This design was run with a modified .lib file in place of the original IHP SG13G2 PDK's. Gate delays, capacitances and power were changed (see the excerpt below), so these are not the results of the original IHP SG13G2. The PDK's .lef, .gds and wire RC files are unchanged.

`src/rtl/fetch_queue.sv`:
```
// fetch_queue: instruction fetch stage with a circular buffer of memory lines.
// Prefetches aligned lines ahead of f_eip, exposes a decode window, and flushes on redirect.
module fetch_queue #(
  parameter int                LINE_BYTES = 16,
  parameter int                DEPTH      = 4,
  parameter int                DE_BYTES   = 16,
  parameter int                ADDR_W     = 32,
  parameter logic [ADDR_W-1:0] RESET_EIP  = '0
) (
  input  logic                      clk,
  input  logic                      reset,
  output logic                      imem_req,
  output logic [ADDR_W-1:0]         imem_addr,
  input  logic                      imem_rdy,
  input  logic                      imem_valid,
  input  logic [8*LINE_BYTES-1:0]   imem_data,
  input  logic                      redirect,
  input  logic [ADDR_W-1:0]         redirect_eip,
  input  logic                      stall,
  input  logic [$clog2(DE_BYTES):0] de_len,
  output logic                      de_vin,
  output logic                      ld_de,
  output logic [8*DE_BYTES-1:0]     f_instr,
  output logic [ADDR_W-1:0]         f_eip
);
  localparam int LB_W  = $clog2(LINE_BYTES);
  localparam int PTR_W = $clog2(DEPTH);
  localparam int CNT_W = PTR_W + 1;
  localparam int LEN_W = $clog2(DE_BYTES) + 1;
  localparam int AV_W  = CNT_W + LB_W;
  localparam logic [ADDR_W-1:0] LINE_MASK = ADDR_W'(LINE_BYTES - 1);

  typedef enum logic [1:0] {S_IDLE, S_WAIT, S_DROP} state_t;
  state_t r_state, w_state_next;

  logic [8*LINE_BYTES-1:0] r_buf [DEPTH];
  logic [PTR_W-1:0]        r_head;
  logic [CNT_W-1:0]        r_nlines;
  logic [ADDR_W-1:0]       r_eip;
  logic [ADDR_W-1:0]       r_fill_addr;

  logic [LB_W-1:0]          w_off;
  logic [AV_W-1:0]          w_avail;
  logic [LEN_W-1:0]         w_len_sat;
  logic                     w_consume;
  logic                     w_pop;
  logic                     w_push;
  logic                     w_accept;
  logic [PTR_W-1:0]         w_tail;
  logic [PTR_W-1:0]         w_head_nx;
  logic [16*LINE_BYTES-1:0] w_pair;

  assign w_off     = r_eip[LB_W-1:0];
  assign w_avail   = {r_nlines, {LB_W{1'b0}}} - {{CNT_W{1'b0}}, w_off};
  assign w_len_sat = (de_len > LEN_W'(DE_BYTES)) ? LEN_W'(DE_BYTES) : de_len;
  assign w_tail    = r_head + PTR_W'(r_nlines);
  assign w_head_nx = r_head + PTR_W'(1);

  assign ld_de     = !stall;
  // nlines must be checked separately: with no lines and off > 0 the subtraction wraps.
  assign de_vin    = !redirect && (r_nlines != '0) && (w_avail >= AV_W'(DE_BYTES));
  assign w_consume = ld_de && de_vin;
  assign w_pop     = w_consume &&
                     (({1'b0, w_off} + (LB_W+1)'(w_len_sat)) >= (LB_W+1)'(LINE_BYTES));
  assign f_eip     = r_eip;
  assign imem_addr = r_fill_addr;

  // The window never spans more than the head line and the one after it.
  assign w_pair = {r_buf[w_head_nx], r_buf[r_head]};
  for (genvar gi = 0; gi < DE_BYTES; gi++) begin : g_win
    logic [LB_W:0] w_idx;
    assign w_idx = {1'b0, w_off} + (LB_W+1)'(gi);
    assign f_instr[8*gi +: 8] = w_pair[8*w_idx +: 8];
  end

  always_ff @(posedge clk) begin
    if (reset) r_state <= S_IDLE;
    else       r_state <= w_state_next;
  end

  always_comb begin
    w_state_next = r_state;
    imem_req     = 1'b0;
    w_accept     = 1'b0;
    w_push       = 1'b0;
    case (r_state)
      S_IDLE: begin
        imem_req = (r_nlines < CNT_W'(DEPTH)) && !redirect && !reset;
        if (imem_req && imem_rdy) begin
          w_accept     = 1'b1;
          w_state_next = S_WAIT;
        end
      end
      S_WAIT: begin
        if (imem_valid) begin
          w_push       = !redirect;
          w_state_next = S_IDLE;
        end else if (redirect) begin
          w_state_next = S_DROP;
        end
      end
      S_DROP: begin
        if (imem_valid) w_state_next = S_IDLE;
      end
      default: w_state_next = S_IDLE;
    endcase
  end

  always_ff @(posedge clk) begin
    if (reset) begin
      r_eip       <= RESET_EIP;
      r_fill_addr <= RESET_EIP & ~LINE_MASK;
      r_nlines    <= '0;
      r_head      <= '0;
    end else if (redirect) begin
      r_eip       <= redirect_eip;
      r_fill_addr <= redirect_eip & ~LINE_MASK;
      r_nlines    <= '0;
      r_head      <= '0;
    end else begin
      if (w_consume) r_eip <= r_eip + ADDR_W'(w_len_sat);
      if (w_accept)  r_fill_addr <= r_fill_addr + ADDR_W'(LINE_BYTES);
      if (w_pop)     r_head <= w_head_nx;
      if (w_push && !w_pop)      r_nlines <= r_nlines + CNT_W'(1);
      else if (!w_push && w_pop) r_nlines <= r_nlines - CNT_W'(1);
    end
  end

  always_ff @(posedge clk) begin
    if (w_push && !reset) r_buf[w_tail] <= imem_data;
  end

endmodule

```
`config.mk`:
```
export PLATFORM = ihp-sg13g2
export DESIGN_NAME = fetch_queue
export DESIGN_NICKNAME = d
export VERILOG_FILES = /design/src/rtl/fetch_queue.sv
export SDC_FILE = /design/constraint.sdc
export NUM_CORES = 1
export LEC_CHECK = 0
export BUFFER_PORTS_ARGS = -buffer_cell sg13g2_buf_2
export CORE_MARGIN = 20
export CORE_UTILIZATION = 47
export CTS_CLUSTER_SIZE = 7
export DETAILED_ROUTE_END_ITERATION = 6
export LIB_FILES = /design/modified/sg13g2_stdcell_typ_1p20V_25C.lib
export PLACE_DENSITY_LB_ADDON = 0.1
export SLEW_MARGIN = 20
export SYNTH_ARGS = -nofsm -noshare
export SYNTH_HDL_FRONTEND = slang
export SYNTH_SLANG_ARGS = --single-unit
```
`constraint.sdc`:
```
create_clock -name clk -period 3.05 [get_ports clk]
set_clock_uncertainty 0.15 [all_clocks]
set_input_delay 0.305 -clock clk [delete_from_list [all_inputs] [get_ports clk]]
set_output_delay 0.305 -clock clk [all_outputs]
set_load 0.005 [all_outputs]
```
`ihp-sg13g2_excerpts/config.mk`:
```
# Excerpt of ihp-sg13g2/config.mk
# The design's config.mk overrides what is set with ?=.
export DONT_USE_CELLS += \
sg13g2_lgcp_1 \
sg13g2_sighold \
sg13g2_slgcp_1 \
sg13g2_dfrbp_2
export IO_PLACER_V ?= Metal2
export IO_PLACER_H ?= Metal3
export MIN_ROUTING_LAYER    ?= Metal2
export MAX_ROUTING_LAYER    ?= Metal5
```
`ihp-sg13g2_excerpts/tech.lef`:
```
# Excerpt of ihp-sg13g2/lef/sg13g2_tech.lef
LAYER Metal2
  TYPE ROUTING ;
  DIRECTION VERTICAL ;
  PITCH 0.48 ;
  WIDTH 0.20 ;
END Metal2
LAYER Metal3
  TYPE ROUTING ;
  DIRECTION HORIZONTAL ;
  PITCH 0.42 ;
  WIDTH 0.20 ;
END Metal3
LAYER Metal4
  TYPE ROUTING ;
  DIRECTION VERTICAL ;
  PITCH 0.48 ;
  WIDTH 0.20 ;
END Metal4
LAYER Metal5
  TYPE ROUTING ;
  DIRECTION HORIZONTAL ;
  PITCH 0.42 ;
  WIDTH 0.20 ;
END Metal5
# Excerpt of ihp-sg13g2/lef/sg13g2_stdcell.lef
SITE CoreSite
  CLASS CORE ;
  SIZE 0.48 BY 3.78 ;
END CoreSite
```
`ihp-sg13g2_excerpts/setRC.tcl`:
```
# Excerpt of ihp-sg13g2/setRC.tcl
# kohm/um and pF/um, for estimates until the routed wires are extracted.
set_layer_rc -layer Metal2 -resistance 2.53519E-03 -capacitance 1.69121E-04
set_layer_rc -layer Metal3 -resistance 1.54329E-03 -capacitance 1.82832E-04
set_layer_rc -layer Metal4 -resistance 6.31424E-04 -capacitance 1.66454E-04
set_layer_rc -layer Metal5 -resistance 6.84051E-04 -capacitance 8.57431E-05
set_wire_rc -signal -resistance 2.07259E-03 -capacitance 1.73072E-04
set_wire_rc -clock -resistance 2.48603E-03 -capacitance 1.44812E-04
```
`ihp-sg13g2_excerpts/modified/cells.lib`:
```
/* modified .lib (not the original values) */
/* An excerpt, not the whole library; the values are the modified ones that the flow read. It holds,
   for a selection of cell families, the type with the most instances after synthesis of run 1. It
   also covers part of the worst setup path after synthesis of run 1. Delay tables are given for
   some arcs of that path, cut to the rows and columns near its slews and loads. Of an arc's
   conditions, only those that set its delay on the path are kept. The other tables are samples, cut
   to their first index points. Everything else is left out. */
/* /design/modified/sg13g2_stdcell_typ_1p20V_25C.lib (modified) */
library (sg13g2_stdcell_typ_1p20V_25C) {
  delay_model : table_lookup;
  capacitive_load_unit (1,pf);
  leakage_power_unit : "1pW";
  time_unit : "1ns";
  voltage_unit : "1V";
  nom_voltage : 1.2;
  power_lut_template (POWER_7x7ds1) {
    variable_1 : input_transition_time;
    variable_2 : total_output_net_capacitance;
  }
  lu_table_template (TIMING_DELAY_7x7ds1) {
    variable_1 : input_net_transition;
    variable_2 : total_output_net_capacitance;
  }
  power_lut_template (passive_POWER_7x1ds1) {
    variable_1 : input_transition_time;
  }
  cell (sg13g2_a21oi_1) {
    area : 9.072;
    cell_leakage_power : 99.595;
    pin (Y) {
      direction : "output";
      function : "!((A1*A2)+B1)";
    }
    pin (A1) {
      direction : "input";
      capacitance : 0.00340573;
      rise_capacitance : 0.00337409;
      fall_capacitance : 0.00343737;
    }
    pin (A2) {
      direction : "input";
      capacitance : 0.00344592;
      rise_capacitance : 0.00349828;
      fall_capacitance : 0.00339357;
    }
    pin (B1) {
      direction : "input";
      capacitance : 0.00325247;
      rise_capacitance : 0.00333214;
      fall_capacitance : 0.0031728;
    }
  }
  cell (sg13g2_a221oi_1) {
    area : 14.5152;
    pin (Y) {
      direction : "output";
      function : "!((A1*A2)+(B1*B2)+C1)";
      timing () {
        related_pin : "C1";
        timing_sense : negative_unate;
        timing_type : combinational;
        when : "(!A1 * !A2 * B1 * !B2)";
        cell_fall (TIMING_DELAY_7x7ds1) {
          index_1 ("0.0186, 0.0966");
          index_2 ("0.001, 0.0234");
          values ( \
            "0.0385041, 0.117288", \
            "0.0768767, 0.18856" \
          );
        }
      }
    }
    pin (A1) {
      direction : "input";
      capacitance : 0.0033522;
      rise_capacitance : 0.00332361;
      fall_capacitance : 0.00338079;
    }
    pin (A2) {
      direction : "input";
      capacitance : 0.00339279;
      rise_capacitance : 0.00344736;
      fall_capacitance : 0.00333823;
    }
    pin (B1) {
      direction : "input";
      capacitance : 0.00330472;
      rise_capacitance : 0.00329532;
      fall_capacitance : 0.00331412;
    }
    pin (B2) {
      direction : "input";
      capacitance : 0.00341327;
      rise_capacitance : 0.00348633;
      fall_capacitance : 0.00334021;
    }
    pin (C1) {
      direction : "input";
      capacitance : 0.00322717;
      rise_capacitance : 0.00331471;
      fall_capacitance : 0.00313963;
    }
  }
  cell (sg13g2_and2_1) {
    area : 9.072;
    cell_leakage_power : 130.73;
    pin (X) {
      direction : "output";
      function : "(A*B)";
      timing () {
        related_pin : "A";
        timing_sense : positive_unate;
        timing_type : combinational;
        cell_rise (TIMING_DELAY_7x7ds1) {
          index_1 ("0.0186, 0.0966");
          index_2 ("0.001, 0.0234, 0.039");
          values ( \
            "0.12928, 0.26341, 0.348631", \
            "0.19205, 0.328078, 0.41315" \
          );
        }
      }
    }
    pin (A) {
      direction : "input";
      capacitance : 0.00279682;
      rise_capacitance : 0.00279881;
      fall_capacitance : 0.00279481;
    }
    pin (B) {
      direction : "input";
      capacitance : 0.00278973;
      rise_capacitance : 0.00284845;
      fall_capacitance : 0.00273101;
    }
  }
  cell (sg13g2_buf_1) {
    area : 7.2576;
    cell_leakage_power : 108.111;
    pin (X) {
      direction : "output";
      function : "A";
      internal_power () {
        related_pin : "A";
        rise_power (POWER_7x7ds1) {
          index_1 ("0.0186, 0.0966");
          index_2 ("0.001, 0.0234, 0.039");
          values ( \
            "0.0049144, 0.005267, 0.00525795", \
            "0.00468102, 0.00497003, 0.00503608" \
          );
        }
      }
    }
    pin (A) {
      direction : "input";
      capacitance : 0.00208232;
      rise_capacitance : 0.00210931;
      fall_capacitance : 0.00205533;
    }
  }
  cell (sg13g2_buf_16) {
    area : 45.36;
    pin (X) {
      direction : "output";
      function : "A";
      timing () {
        related_pin : "A";
        timing_sense : positive_unate;
        timing_type : combinational;
        cell_rise (TIMING_DELAY_7x7ds1) {
          index_1 ("0.0186, 0.0966, 0.174");
          index_2 ("0.001, 0.3744");
          values ( \
            "0.0733202, 0.170224", \
            "0.122629, 0.221097", \
            "0.154614, 0.255722" \
          );
        }
      }
    }
    pin (A) {
      direction : "input";
      capacitance : 0.0156859;
      rise_capacitance : 0.0159489;
      fall_capacitance : 0.0154229;
    }
  }
  cell (sg13g2_dfrbpq_1) {
    area : 48.9888;
    cell_leakage_power : 316.52;
    pin (Q) {
      direction : "output";
      function : "IQ";
      timing () {
        related_pin : "CLK";
        timing_sense : non_unate;
        timing_type : rising_edge;
        cell_rise (TIMING_DELAY_7x7ds1) {
          index_1 ("0.0186, 0.0966");
          index_2 ("0.001, 0.0234, 0.039");
          values ( \
            "0.314187, 0.445328, 0.532393", \
            "0.389705, 0.522001, 0.609299" \
          );
        }
      }
    }
    pin (CLK) {
      direction : "input";
      capacitance : 0.00315744;
      rise_capacitance : 0.00338506;
      fall_capacitance : 0.00289187;
      internal_power () {
        rise_power (passive_POWER_7x1ds1) {
          index_1 ("0.0186, 0.0966, 0.174");
          values ( \
            "0.00695948, 0.00671611, 0.00673275" \
          );
        }
      }
    }
    pin (D) {
      direction : "input";
      capacitance : 0.00161837;
      rise_capacitance : 0.00160686;
      fall_capacitance : 0.00162988;
    }
    pin (RESET_B) {
      direction : "input";
      capacitance : 0.00579879;
      rise_capacitance : 0.00581011;
      fall_capacitance : 0.00578935;
    }
    ff (IQ,IQN) {
      clear : "RESET_B'";
      clocked_on : "CLK";
      next_state : "D";
    }
  }
  cell (sg13g2_inv_1) {
    area : 5.4432;
    cell_leakage_power : 47.2524;
    pin (Y) {
      direction : "output";
      function : "!(A)";
      timing () {
        related_pin : "A";
        timing_sense : negative_unate;
        timing_type : combinational;
        cell_rise (TIMING_DELAY_7x7ds1) {
          index_1 ("0.0186, 0.0966");
          index_2 ("0.001, 0.0234, 0.039");
          values ( \
            "0.0380447, 0.157059, 0.237053", \
            "0.0736918, 0.235651, 0.318833" \
          );
        }
      }
    }
    pin (A) {
      direction : "input";
      capacitance : 0.00243733;
      rise_capacitance : 0.00248132;
      fall_capacitance : 0.00239335;
    }
  }
  cell (sg13g2_mux2_1) {
    area : 18.144;
    cell_leakage_power : 251.266;
    pin (X) {
      direction : "output";
      function : "(!S*A0)+(S*A1)";
      internal_power () {
        related_pin : "S";
        rise_power (POWER_7x7ds1) {
          index_1 ("0.0186, 0.0966");
          index_2 ("0.001, 0.0234, 0.039");
          values ( \
            "0.00671681, 0.00699845, 0.0070188", \
            "0.00664922, 0.00691658, 0.0069598" \
          );
        }
      }
    }
    pin (A0) {
      direction : "input";
      capacitance : 0.00272494;
      rise_capacitance : 0.00276655;
      fall_capacitance : 0.00268332;
    }
    pin (A1) {
      direction : "input";
      capacitance : 0.00282692;
      rise_capacitance : 0.00286836;
      fall_capacitance : 0.00278547;
    }
    pin (S) {
      direction : "input";
      capacitance : 0.0049493;
      rise_capacitance : 0.00499466;
      fall_capacitance : 0.00490395;
    }
  }
  cell (sg13g2_mux2_2) {
    area : 19.9584;
    pin (X) {
      direction : "output";
      function : "(!S*A0)+(S*A1)";
      timing () {
        related_pin : "A1";
        timing_sense : positive_unate;
        timing_type : combinational;
        cell_fall (TIMING_DELAY_7x7ds1) {
          index_1 ("0.0966, 0.174, 0.3294");
          index_2 ("0.001, 0.0468");
          values ( \
            "0.302103, 0.480716", \
            "0.357814, 0.540503", \
            "0.444353, 0.636852" \
          );
        }
      }
    }
    pin (A0) {
      direction : "input";
      capacitance : 0.00271664;
      rise_capacitance : 0.00275532;
      fall_capacitance : 0.00267795;
    }
    pin (A1) {
      direction : "input";
      capacitance : 0.00281776;
      rise_capacitance : 0.00285658;
      fall_capacitance : 0.00277895;
    }
    pin (S) {
      direction : "input";
      capacitance : 0.00494134;
      rise_capacitance : 0.00498683;
      fall_capacitance : 0.00489584;
    }
  }
  cell (sg13g2_nand2_1) {
    area : 7.2576;
    cell_leakage_power : 51.1847;
    pin (Y) {
      direction : "output";
      function : "!(A*B)";
      timing () {
        related_pin : "A";
        timing_sense : negative_unate;
        timing_type : combinational;
        cell_rise (TIMING_DELAY_7x7ds1) {
          index_1 ("0.0186, 0.0966, 0.174");
          index_2 ("0.001, 0.0234");
          values ( \
            "0.031578, 0.120736", \
            "0.0607508, 0.180023", \
            "0.0753092, 0.226998" \
          );
        }
      }
    }
    pin (A) {
      direction : "input";
      capacitance : 0.00230874;
      rise_capacitance : 0.00234211;
      fall_capacitance : 0.00227538;
    }
    pin (B) {
      direction : "input";
      capacitance : 0.0023825;
      rise_capacitance : 0.00247682;
      fall_capacitance : 0.00228816;
    }
  }
  cell (sg13g2_nor2_1) {
    area : 7.2576;
    cell_leakage_power : 81.265;
    pin (Y) {
      direction : "output";
      function : "!(A+B)";
    }
    pin (A) {
      direction : "input";
      capacitance : 0.00258458;
      rise_capacitance : 0.00256035;
      fall_capacitance : 0.0026088;
    }
    pin (B) {
      direction : "input";
      capacitance : 0.0024812;
      rise_capacitance : 0.00254385;
      fall_capacitance : 0.00241854;
    }
  }
  cell (sg13g2_nor2_2) {
    area : 10.8864;
    pin (Y) {
      direction : "output";
      function : "!(A+B)";
      timing () {
        related_pin : "B";
        timing_sense : negative_unate;
        timing_type : combinational;
        cell_rise (TIMING_DELAY_7x7ds1) {
          index_1 ("0.0186, 0.0966, 0.174");
          index_2 ("0.001, 0.0234");
          values ( \
            "0.0400686, 0.128119", \
            "0.0665445, 0.171882", \
            "0.0801683, 0.208481" \
          );
        }
      }
    }
    pin (A) {
      direction : "input";
      capacitance : 0.00493282;
      rise_capacitance : 0.00489396;
      fall_capacitance : 0.00497168;
    }
    pin (B) {
      direction : "input";
      capacitance : 0.00476367;
      rise_capacitance : 0.00488845;
      fall_capacitance : 0.00463888;
    }
  }
  cell (sg13g2_o21ai_1) {
    area : 9.072;
    cell_leakage_power : 77.2504;
    pin (Y) {
      direction : "output";
      function : "!((A1+A2)*B1)";
      timing () {
        related_pin : "A1";
        timing_sense : negative_unate;
        timing_type : combinational;
        cell_rise (TIMING_DELAY_7x7ds1) {
          index_1 ("0.0186, 0.0966, 0.174");
          index_2 ("0.001, 0.0234");
          values ( \
            "0.122988, 0.411474", \
            "0.175441, 0.471099", \
            "0.209547, 0.522128" \
          );
        }
      }
    }
    pin (A1) {
      direction : "input";
      capacitance : 0.00330412;
      rise_capacitance : 0.0033949;
      fall_capacitance : 0.00321334;
    }
    pin (A2) {
      direction : "input";
      capacitance : 0.00327379;
      rise_capacitance : 0.00345699;
      fall_capacitance : 0.00309059;
    }
    pin (B1) {
      direction : "input";
      capacitance : 0.00314544;
      rise_capacitance : 0.00323363;
      fall_capacitance : 0.00305725;
    }
  }
  cell (sg13g2_or2_1) {
    area : 9.072;
    cell_leakage_power : 116.044;
    pin (X) {
      direction : "output";
      function : "(A+B)";
      timing () {
        related_pin : "A";
        timing_sense : positive_unate;
        timing_type : combinational;
        cell_rise (TIMING_DELAY_7x7ds1) {
          index_1 ("0.0186, 0.0966");
          index_2 ("0.001, 0.0234");
          values ( \
            "0.072713, 0.15782", \
            "0.120654, 0.206436" \
          );
        }
      }
    }
    pin (A) {
      direction : "input";
      capacitance : 0.00246875;
      rise_capacitance : 0.0024593;
      fall_capacitance : 0.00247819;
    }
    pin (B) {
      direction : "input";
      capacitance : 0.00229712;
      rise_capacitance : 0.00234896;
      fall_capacitance : 0.00224527;
    }
  }
  cell (sg13g2_tiehi) {
    area : 7.2576;
    cell_leakage_power : 50.5175;
    pin (L_HI) {
      direction : "output";
      function : "1";
    }
  }
  cell (sg13g2_xnor2_1) {
    area : 14.5152;
    cell_leakage_power : 122.703;
    pin (Y) {
      direction : "output";
      function : "!(A^B)";
      timing () {
        related_pin : "A";
        timing_sense : non_unate;
        timing_type : combinational;
        cell_rise (TIMING_DELAY_7x7ds1) {
          index_1 ("0.0186, 0.0966, 0.174");
          index_2 ("0.001, 0.0234, 0.039");
          values ( \
            "0.0750666, 0.257253, 0.381359", \
            "0.113074, 0.301645, 0.426253", \
            "0.136685, 0.339986, 0.465671" \
          );
        }
      }
    }
    pin (A) {
      direction : "input";
      capacitance : 0.00483474;
      rise_capacitance : 0.00486328;
      fall_capacitance : 0.0048062;
    }
    pin (B) {
      direction : "input";
      capacitance : 0.00437595;
      rise_capacitance : 0.00439426;
      fall_capacitance : 0.00435763;
    }
  }
}
```
Results with the modified .lib:
Use of the excerpt's cells after synthesis of run 1
{"lib_cell": "mux2_1", "count": 915, "area_um2": 16601.8}
{"lib_cell": "dfrbpq_1", "count": 581, "area_um2": 28462.5}
{"lib_cell": "buf_1", "count": 357, "area_um2": 2591.0}
{"lib_cell": "nand2_1", "count": 203, "area_um2": 1473.3}
{"lib_cell": "a21oi_1", "count": 152, "area_um2": 1378.9}
{"lib_cell": "o21ai_1", "count": 138, "area_um2": 1251.9}
{"lib_cell": "mux2_2", "count": 119, "area_um2": 2375.0}
{"lib_cell": "nor2_1", "count": 82, "area_um2": 595.1}
{"lib_cell": "a221oi_1", "count": 68, "area_um2": 987.0}
{"lib_cell": "or2_1", "count": 62, "area_um2": 562.5}
{"lib_cell": "nor2_2", "count": 57, "area_um2": 620.5}
{"lib_cell": "and2_1", "count": 47, "area_um2": 426.4}
{"lib_cell": "inv_1", "count": 40, "area_um2": 217.7}
{"lib_cell": "xnor2_1", "count": 23, "area_um2": 333.8}
{"lib_cell": "buf_16", "count": 22, "area_um2": 997.9}
{"lib_cell": "tiehi", "count": 1, "area_um2": 7.3}
{"lib_cell": "types not in the excerpt (22)", "count": 823, "area_um2": 16918.6}
{"lib_cell": "total", "count": 3690, "area_um2": 75801.3}

Worst setup path after synthesis of run 1, arc by arc
OpenSTA, ideal clock, no wires.
{"block": "synth_path_start", "kind": "register -> output", "launch_clock_arrival_ns": 0.0000}
{"lib_cell": "dfrbpq_1", "arc": "CLK -> Q", "edges": "rise -> rise", "input_transition_ns": 0.0000, "fanout": 1, "load_cap_pF": 0.0160, "cell_delay_ns": 0.3835}
{"lib_cell": "buf_16", "arc": "A -> X", "edges": "rise -> rise", "input_transition_ns": 0.1498, "fanout": 4, "load_cap_pF": 0.0435, "cell_delay_ns": 0.1560}
{"lib_cell": "buf_16", "arc": "A -> X", "edges": "rise -> rise", "input_transition_ns": 0.0404, "fanout": 7, "load_cap_pF": 0.0958, "cell_delay_ns": 0.1118}
{"lib_cell": "buf_16", "arc": "A -> X", "edges": "rise -> rise", "input_transition_ns": 0.0502, "fanout": 10, "load_cap_pF": 0.0499, "cell_delay_ns": 0.1061}
{"lib_cell": "mux2_2", "arc": "S -> X", "edges": "rise -> fall", "input_transition_ns": 0.0363, "fanout": 2, "load_cap_pF": 0.0055, "cell_delay_ns": 0.3524}
{"lib_cell": "mux4_1", "arc": "A3 -> X", "edges": "fall -> fall", "input_transition_ns": 0.0826, "fanout": 3, "load_cap_pF": 0.0081, "cell_delay_ns": 0.4470}
{"lib_cell": "mux2_2", "arc": "A1 -> X", "edges": "fall -> fall", "input_transition_ns": 0.1108, "fanout": 2, "load_cap_pF": 0.0054, "cell_delay_ns": 0.3294}
{"lib_cell": "mux2_2", "arc": "A0 -> X", "edges": "fall -> fall", "input_transition_ns": 0.0840, "fanout": 2, "load_cap_pF": 0.0090, "cell_delay_ns": 0.3230}
{"lib_cell": "nor2_2", "arc": "B -> Y", "edges": "fall -> rise", "input_transition_ns": 0.0933, "fanout": 1, "load_cap_pF": 0.0033, "cell_delay_ns": 0.0762}
{"lib_cell": "a221oi_1", "arc": "C1 -> Y", "edges": "rise -> fall", "input_transition_ns": 0.0596, "fanout": 1, "load_cap_pF": 0.0050, "cell_delay_ns": 0.0758}
{"block": "synth_capture", "arrival_time_ns": 2.3613, "required_ns": 2.5950, "slack_ns": 0.2337}

Results with the modified .lib:
==> metrics.md, run 1 <==
| Metric | Value |
|---|---|
| Status | finished with violations |
| Violated checks | fanout limit, setup timing |
| Routed WL | 231 mm |
| Unrepaired setup endpoints after global routing | true |
| Hold Path Stages | 2 |
| RR Startpoint | f_eip[1] |
| Final hold slack | 0.0912 ns |
| YS warnings | 1 |
| Worst vdd ir | a little under 4000 uV |
| Pins Over Slew Limit | 0 |
| Drt pass-1 iters | 5 |
| Worst hold-check path type | input pin to flip-flop |
| Synth Area per Inst | 20.5 sq um |
| Core area | ~160000 sq um |
| Max-fanout violation count | 1 |
| Top FF cell, synth | dfrbpq_1 |
| Area grow syn2layout | 35.4% |
| Crit path DAT | about 3.8 ns |
| H-tree lvl count | 4 |
| Synth Instances | around 3700 |
| IO Pins | around 370 |
| Register area | 28500 sq um |
| Clock Root Buffer | buf_16 |
| Worst Path Max Fanout | 7 |
| Hold Path Origin | imem_data[5] |
| Row cnt | between 100 and 150 |
| Initial Util | between 40% and 50% |
| PortBufs | 361 |
| Die Span X | around 440 um |
| Cell variety after synth | 38 |
| Fin Setup TNS | -125.98 ns |
| Grt ovf | 0 |
| Dpl cells | between 5000 and 6000 |
| Clock latency at the later pin of the worst-skew pair | between 0.4 and 0.5 ns |
| Final ANT Viol Nets | 0 |
| First-pass GRT wire length | around 320 mm |
| Post-DP Area | about 91000 sq um |
| Critical path startpoint category | flip-flop |
| Largest net degree at the start of global routing | 17 |
| Period Utilization, post-route | 141% |
| FILL cells | 7678 |
| Tapcell Cnt | 0 |
| CTS Buf Count | 100 |
| GRT Overall Usage | between 10% and 20% |
| Relative slew slack | 70.8% |
| Final worst setup slack | -1.24 ns |
| LEAKAGE | between 3000 and 4000 nW |
| CP required | between 2 and 3 ns |
| Post-Synthesis Cell Area | between 70000 and 80000 sq um |
| FF-to-FF path depth | 13 |
| Worst Tran Pin Value | 0.732 ns |
| Max_cap viols | 0 |
| Post-layout nets | 6067 |
| Final number of setup-violating endpoints | approximately 140 |
| Post-route design area | between 100000 and 150000 sq um |
| Post-synthesis register bit count | between 500 and 600 |
| Die ar. | 195000 sq um |
| Hold EP | r_buf[0][5] |
| Metal4 WL | ~13 mm |
| Metal2 WL | ~110 mm |
| Iteration-0 DRC Markers | roughly 2600 |
| Area of the multi-input gates | between 40000 and 50000 sq um |
| Number of diodes | 0 |
| DP HPWL | about 190 mm |
| Clock transition at the registers of the reported paths | about 0.040 ns |
| Worst Setup End Kind | output port |
| Die Y | approximately 440 um |
| Pwr/cell area | between 150 and 200 nW/um^2 |
| Critical path type | flip-flop to output port |
| Clock Sinks | approximately 580 |
| Initial antenna violation count | 5 |
| CTS tree | done |
| Final hold viol count | 0 |
| Wire length on Metal3 | about 110 mm |
| Proportion of layout cells with a drive suffix above 1 | about 25% |
| Routed via count | roughly 37000 |
| F_max | between 0.2 and 0.25 GHz |
| Gpl congestion | about 0.57 |
| DR vias/cell | 6.20 |
| Layout Cells excl Fill | about 5900 |
| Total power | between 15 and 20 mW |
| Vias in the first global route | approximately 37000 |
| Register area share after synthesis | approximately 38% |
| CTS Buffer Depth | 3 |
| Avg WL per Cell | around 40 um |
| Reg-to-reg setup timing slack | -0.10 ns |
| Worst R2R End | f_eip[14] |
| Drc violations | 0 |
| Period minus WS final | roughly 4.3 ns |
## metrics by stage
step	setup slack (ns)	util, %
after floorplan	0.234	-
after global placement	-0.945	57.2
after detailed placement	-1.08	57.3
after CTS	-1.27	63.3
after global routing	-1.45	64.4
final	-1.24	64.4
## repair_timing
item                                    4_1_cts  5_1_grt
hold buffers                                 34        3
setup buffers                               151      102
resized for setup                           347      187
endpoints found under the setup margin      271      299
pin swaps                                    50       47
gates cloned                                  0        0
hold endpoints to repair                     60        3
## area by class of cell
class                           instances  area share (%)
Sequential cell                       581            27.7
Multi-Input combinational cell       2454            39.6
Timing Repair Buffer                 2134            23.3
Clock buffer                          113            5.00
Tie cell                              585            4.14
Inverter                               40           0.235
## worst max path at each step
stage	from	to	slack [ns]	cells after the start
floorplan	r_head[0]	f_instr[113]	0.23	9
global placement	r_head[0]	f_instr[114]	-0.95	14
detailed placement	f_eip[1]	f_instr[120]	-1.08	12
CTS	r_head[0]	f_instr[120]	-1.27	13
global route	r_head[0]	f_instr[120]	-1.45	13
finish	r_head[0]	f_instr[120]	-1.24	13
## cell families (layout without fill, tap and decap cells)
family | after synthesis | after routing | synth area share, %
buf+inv | 653 | 2287 | 9.46
flops | 581 | 581 | 37.5
compound gates | 427 | 427 | 5.77
xor+xnor | 34 | 34 | 0.651
simple gates | 695 | 695 | 8.25
other cells | 2 | 585 | 0.0191
mux | 1298 | 1298 | 38.3
## where the power goes
| part | switching (mW) | internal (mW) | total (mW) |
|---|---|---|---|
| logic | 2.51 | 2.11 | 4.62 |
| clock network | 2.71 | 4.61 | 7.32 |
| registers | 0.193 | 6.84 | 7.04 |
| total | 5.41 | 13.6 | 19.0 |
## cells in the mapped netlist, types with 23 or more instances
master    count  area share [%]
nor2_2       57            0.82
mux2_1      915              22
nand2_1     203             1.9
mux2_2      119             3.1
nor3_1       41            0.49
a22oi_1      66            0.94
xnor2_1      23            0.44
buf_4        84             1.6
o21ai_1     138             1.7
buf_2        96             1.1
buf_1       357             3.4
a221oi_1     68             1.3
and2_1       47            0.56
dfrbpq_1    581              38
buf_8        54             1.7
mux4_1      264              13
nor4_1       28            0.40
inv_1        40            0.29
a21oi_1     152             1.8
nand2_2      76             1.1
or2_1        62            0.74
nand3_1      34            0.41
nor2_1       82            0.79
## state kept, by name (all words and copies together) (netlist names), named ones only
name       count
r_buf        512
r_state        2
f_eip         32
r_nlines       3
imem_addr     28
r_head         2
## layer usage
layer,vias to the layer above,share of wire (%),track usage (%)
Metal4,44,5.4,0.686
Metal2,17281,48,34.3
Metal1,17935,-,-
Metal5,-,0.13,0
Metal3,1347,46,25.1
## placed cells by master, fill, tap and decap left out, types with 21 or more instances in the layout
cell type      netlist  layout
a21oi_1            152     137
a221oi_1            68      68
a22oi_1             66      66
and2_1              47      45
buf_1              357    1141
buf_16              22     189
buf_2               96     618
buf_4               84      28
buf_8               54     234
dfrbpq_1           581     576
dlygate4sd3_1        0      37
inv_1               40      29
mux2_1             915     864
mux2_2             119     170
mux4_1             264     264
nand2_1            203     147
nand2_2             76     132
nand3_1             34      34
nor2_1              82      76
nor2_2              57      63
nor2b_1             21      21
nor3_1              41      40
o21ai_1            138     138
or2_1               62      61
tiehi                1     581
xnor2_1             23      23
## worst max-delay path, stage by stage (launching register included)
cell and delay (ns):
dfrbpq_2 0.38, buf_8 0.14, buf_16 0.12, buf_16 0.11
buf_16 0.10, mux2_1 0.31, mux4_1 0.41, buf_2 0.18
mux2_1 0.28, mux2_2 0.34, nor2_2 0.07, a221oi_1 0.51
buf_2 0.28, buf_2 0.11
Power figures use the tool's default switching activity.
==> inputs of run 2 (changes only) <==
- CORE_UTILIZATION: 47 -> 45
Results with the modified .lib:
==> run 2 against run 1 <==
The run still ends with fanout limit, setup timing unresolved. Setup slack improved by 0.036 ns. First-iteration DRC count decreased by 9.1%. Sequential share of layout area decreased by 0.36 points. Clock-buffer cell count unchanged. Register-to-register slack improved by 0.24 ns. Wire length increased by 0.41%. Power increased by 0.16%. Die area increased by 4.0%. Sequential power about the same. Critical endpoint is now f_instr[104].
==> metrics.md, run 2 (synthesis gave the netlist of run 1 again) <==
| Metric | Value |
|---|---|
| Status | finished with violations |
| Violated checks | fanout limit, setup timing |
| Proportion of layout cells with a drive suffix above 1 | about a quarter |
| CP required | between 2 and 3 ns |
| Die Span X | 450 um |
| PortBufs | roughly 360 |
| CP endpoint | f_instr[104] |
| Fin Setup TNS | -125.06 ns |
| Pins Over Slew Limit | 0 |
| Most Frequent Cell on Critical Path | buf_16 |
| CTS Buffer Depth | 3 |
| Register area | roughly 28000 sq um |
| Critical path type | flip-flop to output port |
| Final worst setup slack | -1.20 ns |
| Clock Root Buffer | buf_16 |
| Max FFs per register | approximately 510 |
| H-tree lvl count | 4 |
| Routed via count | roughly 37000 |
| Wire length on Metal3 | 107 mm |
| Stages on the worst setup path | 12 |
| Grt ovf | 0 |
| Final core occ | between 60% and 70% |
| Drc violations | 0 |
| Period minus WS final | about 4.3 ns |
| Post-route design area | 104000 sq um |
| Clock latency at the later pin of the worst-skew pair | roughly 0.47 ns |
| Final hold viol count | 0 |
| Row cnt | around 110 |
| Initial antenna violation count | 7 |
| Avg WL per Cell | between 30 and 40 um |
| Post-DP Area | just over 90000 sq um |
| Final ANT Viol Nets | 0 |
| Area grow syn2layout | 37.1% |
| Initial Util | a little under half |
| Most frequent cells in the layout | 1114 x buf_1, 870 x mux2_1, 648 x buf_2 |
| GRT Overall Usage | between 10% and 20% |
| Vias in the first global route | approximately 38000 |
| Crit path max-delay family | multiplexers |
| GR Util Metal3 | 24.0% |
| Period Utilization, post-route | 139% |
| CTS tree | done |
| Worst hold-check path type | input pin to flip-flop |
| RR Startpoint | r_head[0] |
| Worst vdd ir | approximately 6000 uV |
| DR vias/cell | 6.13 |
| Tapcell Cnt | 0 |
| Max_cap viols | 0 |
| Worst R2R End | r_buf[2][59] |
| Critical Path Source | r_head[0] |
| Largest net degree at the start of global routing | 17 |
| Worst Path Max Fanout | 8 |
| Post-layout nets | 6140 |
| Core area | between 150000 and 200000 sq um |
| FILL cells | between 8000 and 9000 |
| Die ar. | 203000 sq um |
| Worst path cell trace | buf_8 -> buf_16 -> buf_16 -> buf_16 -> mux2_1 -> mux4_1 -> mux2_2 -> mux2_2 -> nor2_2 -> a221oi_1 -> buf_2 -> buf_8 |
| Worst Tran Pin Value | around 0.65 ns |
| Metal2 usage | between 30% and 40% |
| Metal2 WL | roughly 110 mm |
| CTS Buf Count | 100 |
| Clock transition at the registers of the reported paths | about 0.030 ns |
| Iteration-0 DRC Markers | 2408 |
| Reg-to-reg setup timing slack | 0.14 ns |
| Crit path DAT | 3.80 ns |
| Critical path startpoint category | flip-flop |
| Most flop-heavy register | r_buf |
| Final number of setup-violating endpoints | ~130 |
| Pwr/cell area | about 180 nW/um^2 |
| Commonest non-fill, non-tap cell in the layout | buf_1 |
| WP buf/inv | 6 |
| Worst Setup End Kind | output port |
| LEAKAGE | about 4200 nW |
| Unrepaired setup endpoints after global routing | true |
| First-pass GRT wire length | approximately 320 mm |
| Drt pass-1 iters | 5 |
| Metal4 WL | roughly 12 mm |
| FF-to-FF path depth | 11 |
| DP Worst Slack | -1.27 ns |
| Layer with the highest usage | Metal2 |
| IO Pins | roughly 370 |
| Clock Sinks | 581 |
| GRT Metal4 Usage | between 1 and 1.5% |
| Routed WL | between 200 and 250 mm |
| F_max | around 0.24 GHz |
| DP HPWL | 193 mm |
| Gpl congestion | just under 0.6 |
| Relative slew slack | between 70% and 80% |
| CP peak stage delay | about 0.54 ns |
| Die Y | around 450 um |
| Area of the multi-input gates | between 40000 and 50000 sq um |
| Max-fanout violation count | 1 |
| Slowest stage cell, crit path | mux4_1 |
| Total power | between 15 and 20 mW |
run 2: how the worst min path moves through the flow:
| stage | from | end | depth (start not counted) |
|---|---|---|---|
| finish | redirect_eip[6] | f_eip[6] | 3 |
| floorplan | imem_valid | r_state[1] | 2 |
| detailed placement | redirect_eip[13] | imem_addr[13] | 3 |
| CTS | imem_data[63] | r_buf[0][63] | 2 |
| global placement | redirect_eip[13] | imem_addr[13] | 3 |
| global route | imem_data[82] | r_buf[1][82] | 2 |
run 2: through the flow:
stage,hold slack (ns),std cells
after floorplan,0.346,4273
after global routing,-0.0133,5982
after global placement,0.477,5620
after detailed placement,0.485,5624
after CTS,0.000495,5892
final,0.0946,5982
run 2: tightest hold or removal path: stages:
cell and delay [ns]:
buf_2 0.07, nor2_1 0.15, nor4_1 0.11
run 2: final cells by class:
type	count	share of cell area [%]
Inverter	40	0.225
Timing Repair Buffer	2207	24.4
Sequential cell	581	27.4
Tie cell	585	4.08
Multi-Input combinational cell	2454	39.0
Antenna cell	2	0.0105
Clock buffer	113	4.93
run 2: power by group:
group / internal, mW / switching [mW] / total (mW)
sequential: 6.84 / 0.195 / 7.04
clock: 4.61 / 2.69 / 7.30
combinational: 2.15 / 2.52 / 4.67
run 2: metal layers:
metal	vias to the layer above	part of all wire, %
Metal1	18085	-
Metal2	17412	48
Metal3	1145	46
Metal4	51	5.4
Metal5	-	0.27
run 2: timing repair:
action,CTS,global route
setup endpoints to repair,185,148
setup buffers,138,56
endpoints found under the hold margin,69,154
hold buffers,35,50
pin swaps,56,31
resized for setup,328,117
==> inputs of run 3 (changes only) <==
- CORE_UTILIZATION: 45 -> 62
- clock period: 3.05 -> 4.5 ns (I/O delays scaled with it)
Results with the modified .lib:
==> run 3 against run 2 <==
The run ends with fanout limit unresolved. Clock power is 33% lower. Die area fell by 25%. Hold slack better by 0.058 ns. Largest cell class unchanged. Wire length down 13%. Final area decreased by 16%. Highest routed layer unchanged. Via count is 9.8% lower. Setup slack improved by 1.3 ns. Critical path depth fell by 2. Global-route usage rose by 2.2 points. Largest power group unchanged. Critical endpoint is now f_instr[83]. Sequential power down 31%.
==> metrics.md, run 3 (synthesis gave the netlist of run 1 again) <==
| Metric | Value |
|---|---|
| Drc violations | 0 |
| DP HPWL | 166 mm |
| Gpl congestion | about 0.64 |
| Routed via count | 33086 |
| Final number of setup-violating endpoints | 0 |
| Final hold viol count | 0 |
| Worst Setup End Kind | output port |
| Slowest stage cell, crit path | a221oi_1 |
| PortBufs | ~360 |
| Pins Over Slew Limit | 0 |
| LEAKAGE | about 2400 nW |
| Largest net degree at the start of global routing | 17 |
| FILL cells | a little over 5000 |
| Proportion of layout cells with a drive suffix above 1 | approximately a fifth |
| Dpl cells | ~4500 |
| Internal | 8.71 mW |
| Row cnt | 91 |
| Final hold slack | 0.152 ns |
| Period Utilization, post-route | 97.0% |
| Worst vdd ir | between 4000 and 5000 uV |
| Routed WL | 202 mm |
| Clock Root Buffer | buf_16 |
| Layout Cells excl Fill | 4756 |
| CTS tree | done |
| Max-fanout violation count | 1 |
| Iteration-0 DRC Markers | 2864 |
| Area grow syn2layout | 15.2% |
| Core area | 120000 sq um |
| Worst hold-check path type | input pin to flip-flop |
| Vias in the first global route | about 33000 |
| Avg WL per Cell | approximately 42 um |
| Comb power frac | about a fifth |
| DR vias/cell | between 6 and 7 |
| Final ANT Viol Nets | 0 |
| Commonest non-fill, non-tap cell in the layout | mux2_1 |
| Die ar. | between 150000 and 200000 sq um |
| Status | finished with violations |
| Period minus WS final | 4.37 ns |
| Initial antenna violation count | 7 |
| CTS Buf Count | 100 |
| CP peak stage delay | about 0.47 ns |
| Max_cap viols | 0 |
| Pwr/cell area | between 100 and 150 nW/um^2 |
| Clock latency at the later pin of the worst-skew pair | between 0.4 and 0.5 ns |
| Drt pass-1 iters | 5 |
| H-tree lvl count | 4 |
| CTS Buffer Depth | 3 |
| IO Pins | approximately 370 |
| Die Y | 390 um |
| Post-CTS Hold Fix Bufs | 0 |
| Max FFs per register | 512 |
| Most flop-heavy register | r_buf |
| Initial Util | a little over three fifths |
| Final core occ | just over 70% |
| Crit path max-delay family | buffers and inverters |
| GRT Overall Usage | between 10% and 20% |
| F_max | between 0.2 and 0.25 GHz |
| Relative slew slack | about three fifths |
| Crit path DAT | 3.77 ns |
| WP buf/inv | 5 |
| CP required | ~3.9 ns |
| Most frequent cells in the layout | 899 x mux2_1, 581 x tiehi, 577 x dfrbpq_1 |
| Worst path cell trace | buf_8 -> buf_2 -> buf_1 -> buf_1 -> mux2_1 -> mux2_1 -> mux2_1 -> nor2_1 -> a221oi_1 -> buf_2 |
| Violated checks | fanout limit |
| Clock transition at the registers of the reported paths | 0.03 ns |
| Post-layout nets | approximately 5000 |
| Grt ovf | 0 |
| Tapcell Cnt | 0 |
| Critical path startpoint category | flip-flop |
| Worst Path Max Fanout | 8 |
| Reg-to-reg setup timing slack | 0.74 ns |
| Most Frequent Cell on Critical Path | mux2_1 |
| Sw frac | ~28% |
| Worst Tran Pin Value | 0.965 ns |
| Critical path type | flip-flop to output port |
| First-pass GRT wire length | ~280 mm |
| Clock Sinks | between 500 and 600 |
| P_sw | about 3.4 mW |
| Clock power share | 40.4% |
| Flop pwr share | between 40% and 50% |
| Die Span X | between 300 and 400 um |
[run 3: cell types whose count changed in the layout (fill, tap and decap cells not counted), moves of 9 or more]
| cell | previous run | this run |
|---|---|---|
| dlygate4sd3_1 | 85 | 0 |
| mux2_2 | 164 | 135 |
| a21oi_1 | 138 | 147 |
| mux2_1 | 870 | 899 |
| buf_1 | 1114 | 443 |
| buf_16 | 187 | 115 |
| nand2_2 | 129 | 78 |
| nand2_1 | 150 | 201 |
| buf_8 | 270 | 54 |
| a21oi_2 | 14 | 5 |
| buf_2 | 648 | 461 |
[run 3: per-stage QoR]
stage | TNS (ns) | worst slack (ns) | power [mW] | cell area, sq um
after floorplan | 0 | 1.54 | 6.10 | 80000
after global placement | 0 | 0.173 | 7.05 | 80700
after detailed placement | 0 | 0.195 | 7.07 | 80700
after CTS | 0 | 0.00344 | 11.9 | 86500
after global routing | -0.0859 | -0.0287 | 12.4 | 87300
final | 0 | 0.133 | 12.1 | 87400
[run 3: timing repair]
item | 4_1_cts | 5_1_grt
setup endpoints to repair | 110 | 101
setup buffers | 52 | 58
pin swaps | 6 | 12
gates resized for setup | 41 | 78
hold endpoints to repair | 0 | 0
[run 3: final cells by class]
class	instances	area (sq um)	area share [%]
sequential	581	28500	32.6
antenna	3	16.3	0.0187
timing repair buffer	980	9050	10.4
inverter	40	221	0.253
tie	585	4250	4.86
multi-input combinational	2454	40200	46.0
clock buffer	113	5130	5.87
[run 3: worst reg2reg max path: cells and delay by family (launching register included)]
family / cells / stage delay, ns
AO/OA/AOI/OAI: 2 / 1.19
buffers and inverters: 1 / 0.28
multiplexers: 1 / 0.62
AND/OR/NAND/NOR: 3 / 0.56
flip-flops: 1 / 0.67
[run 3: per-layer routing]
| layer | wire (um) | GRT usage (%) | up-vias |
|---|---|---|---|
| Metal4 | 13800 | 1.03 | 80 |
| Metal2 | 93600 | 38.2 | 15817 |
| Metal1 | - | - | 15561 |
| Metal3 | 93500 | 27.9 | 1628 |
| Metal5 | 1080 | 0.140 | - |
[run 3: power by group through the flow]
stage / Combinational (mW) / Sequential [mW] / Clock [mW]
2_1_floorplan: 1.34 / 4.76 / 0
3_3_place_gp: 2.19 / 4.86 / 0
3_5_place_dp: 2.20 / 4.87 / 0
4_1_cts: 2.25 / 4.83 / 4.87
5_1_grt: 2.51 / 4.85 / 5.06
6_report: 2.37 / 4.83 / 4.88
[run 3: path summary, 6_finish.rpt]
path	startpoint	endpoint	depth (start not counted)
max reg2reg	f_eip[2]	f_eip[6]	7
min	reset	f_eip[0]	2
max	f_eip[1]	f_instr[83]	10
min reg2reg	r_state[1]	r_state[1]	2
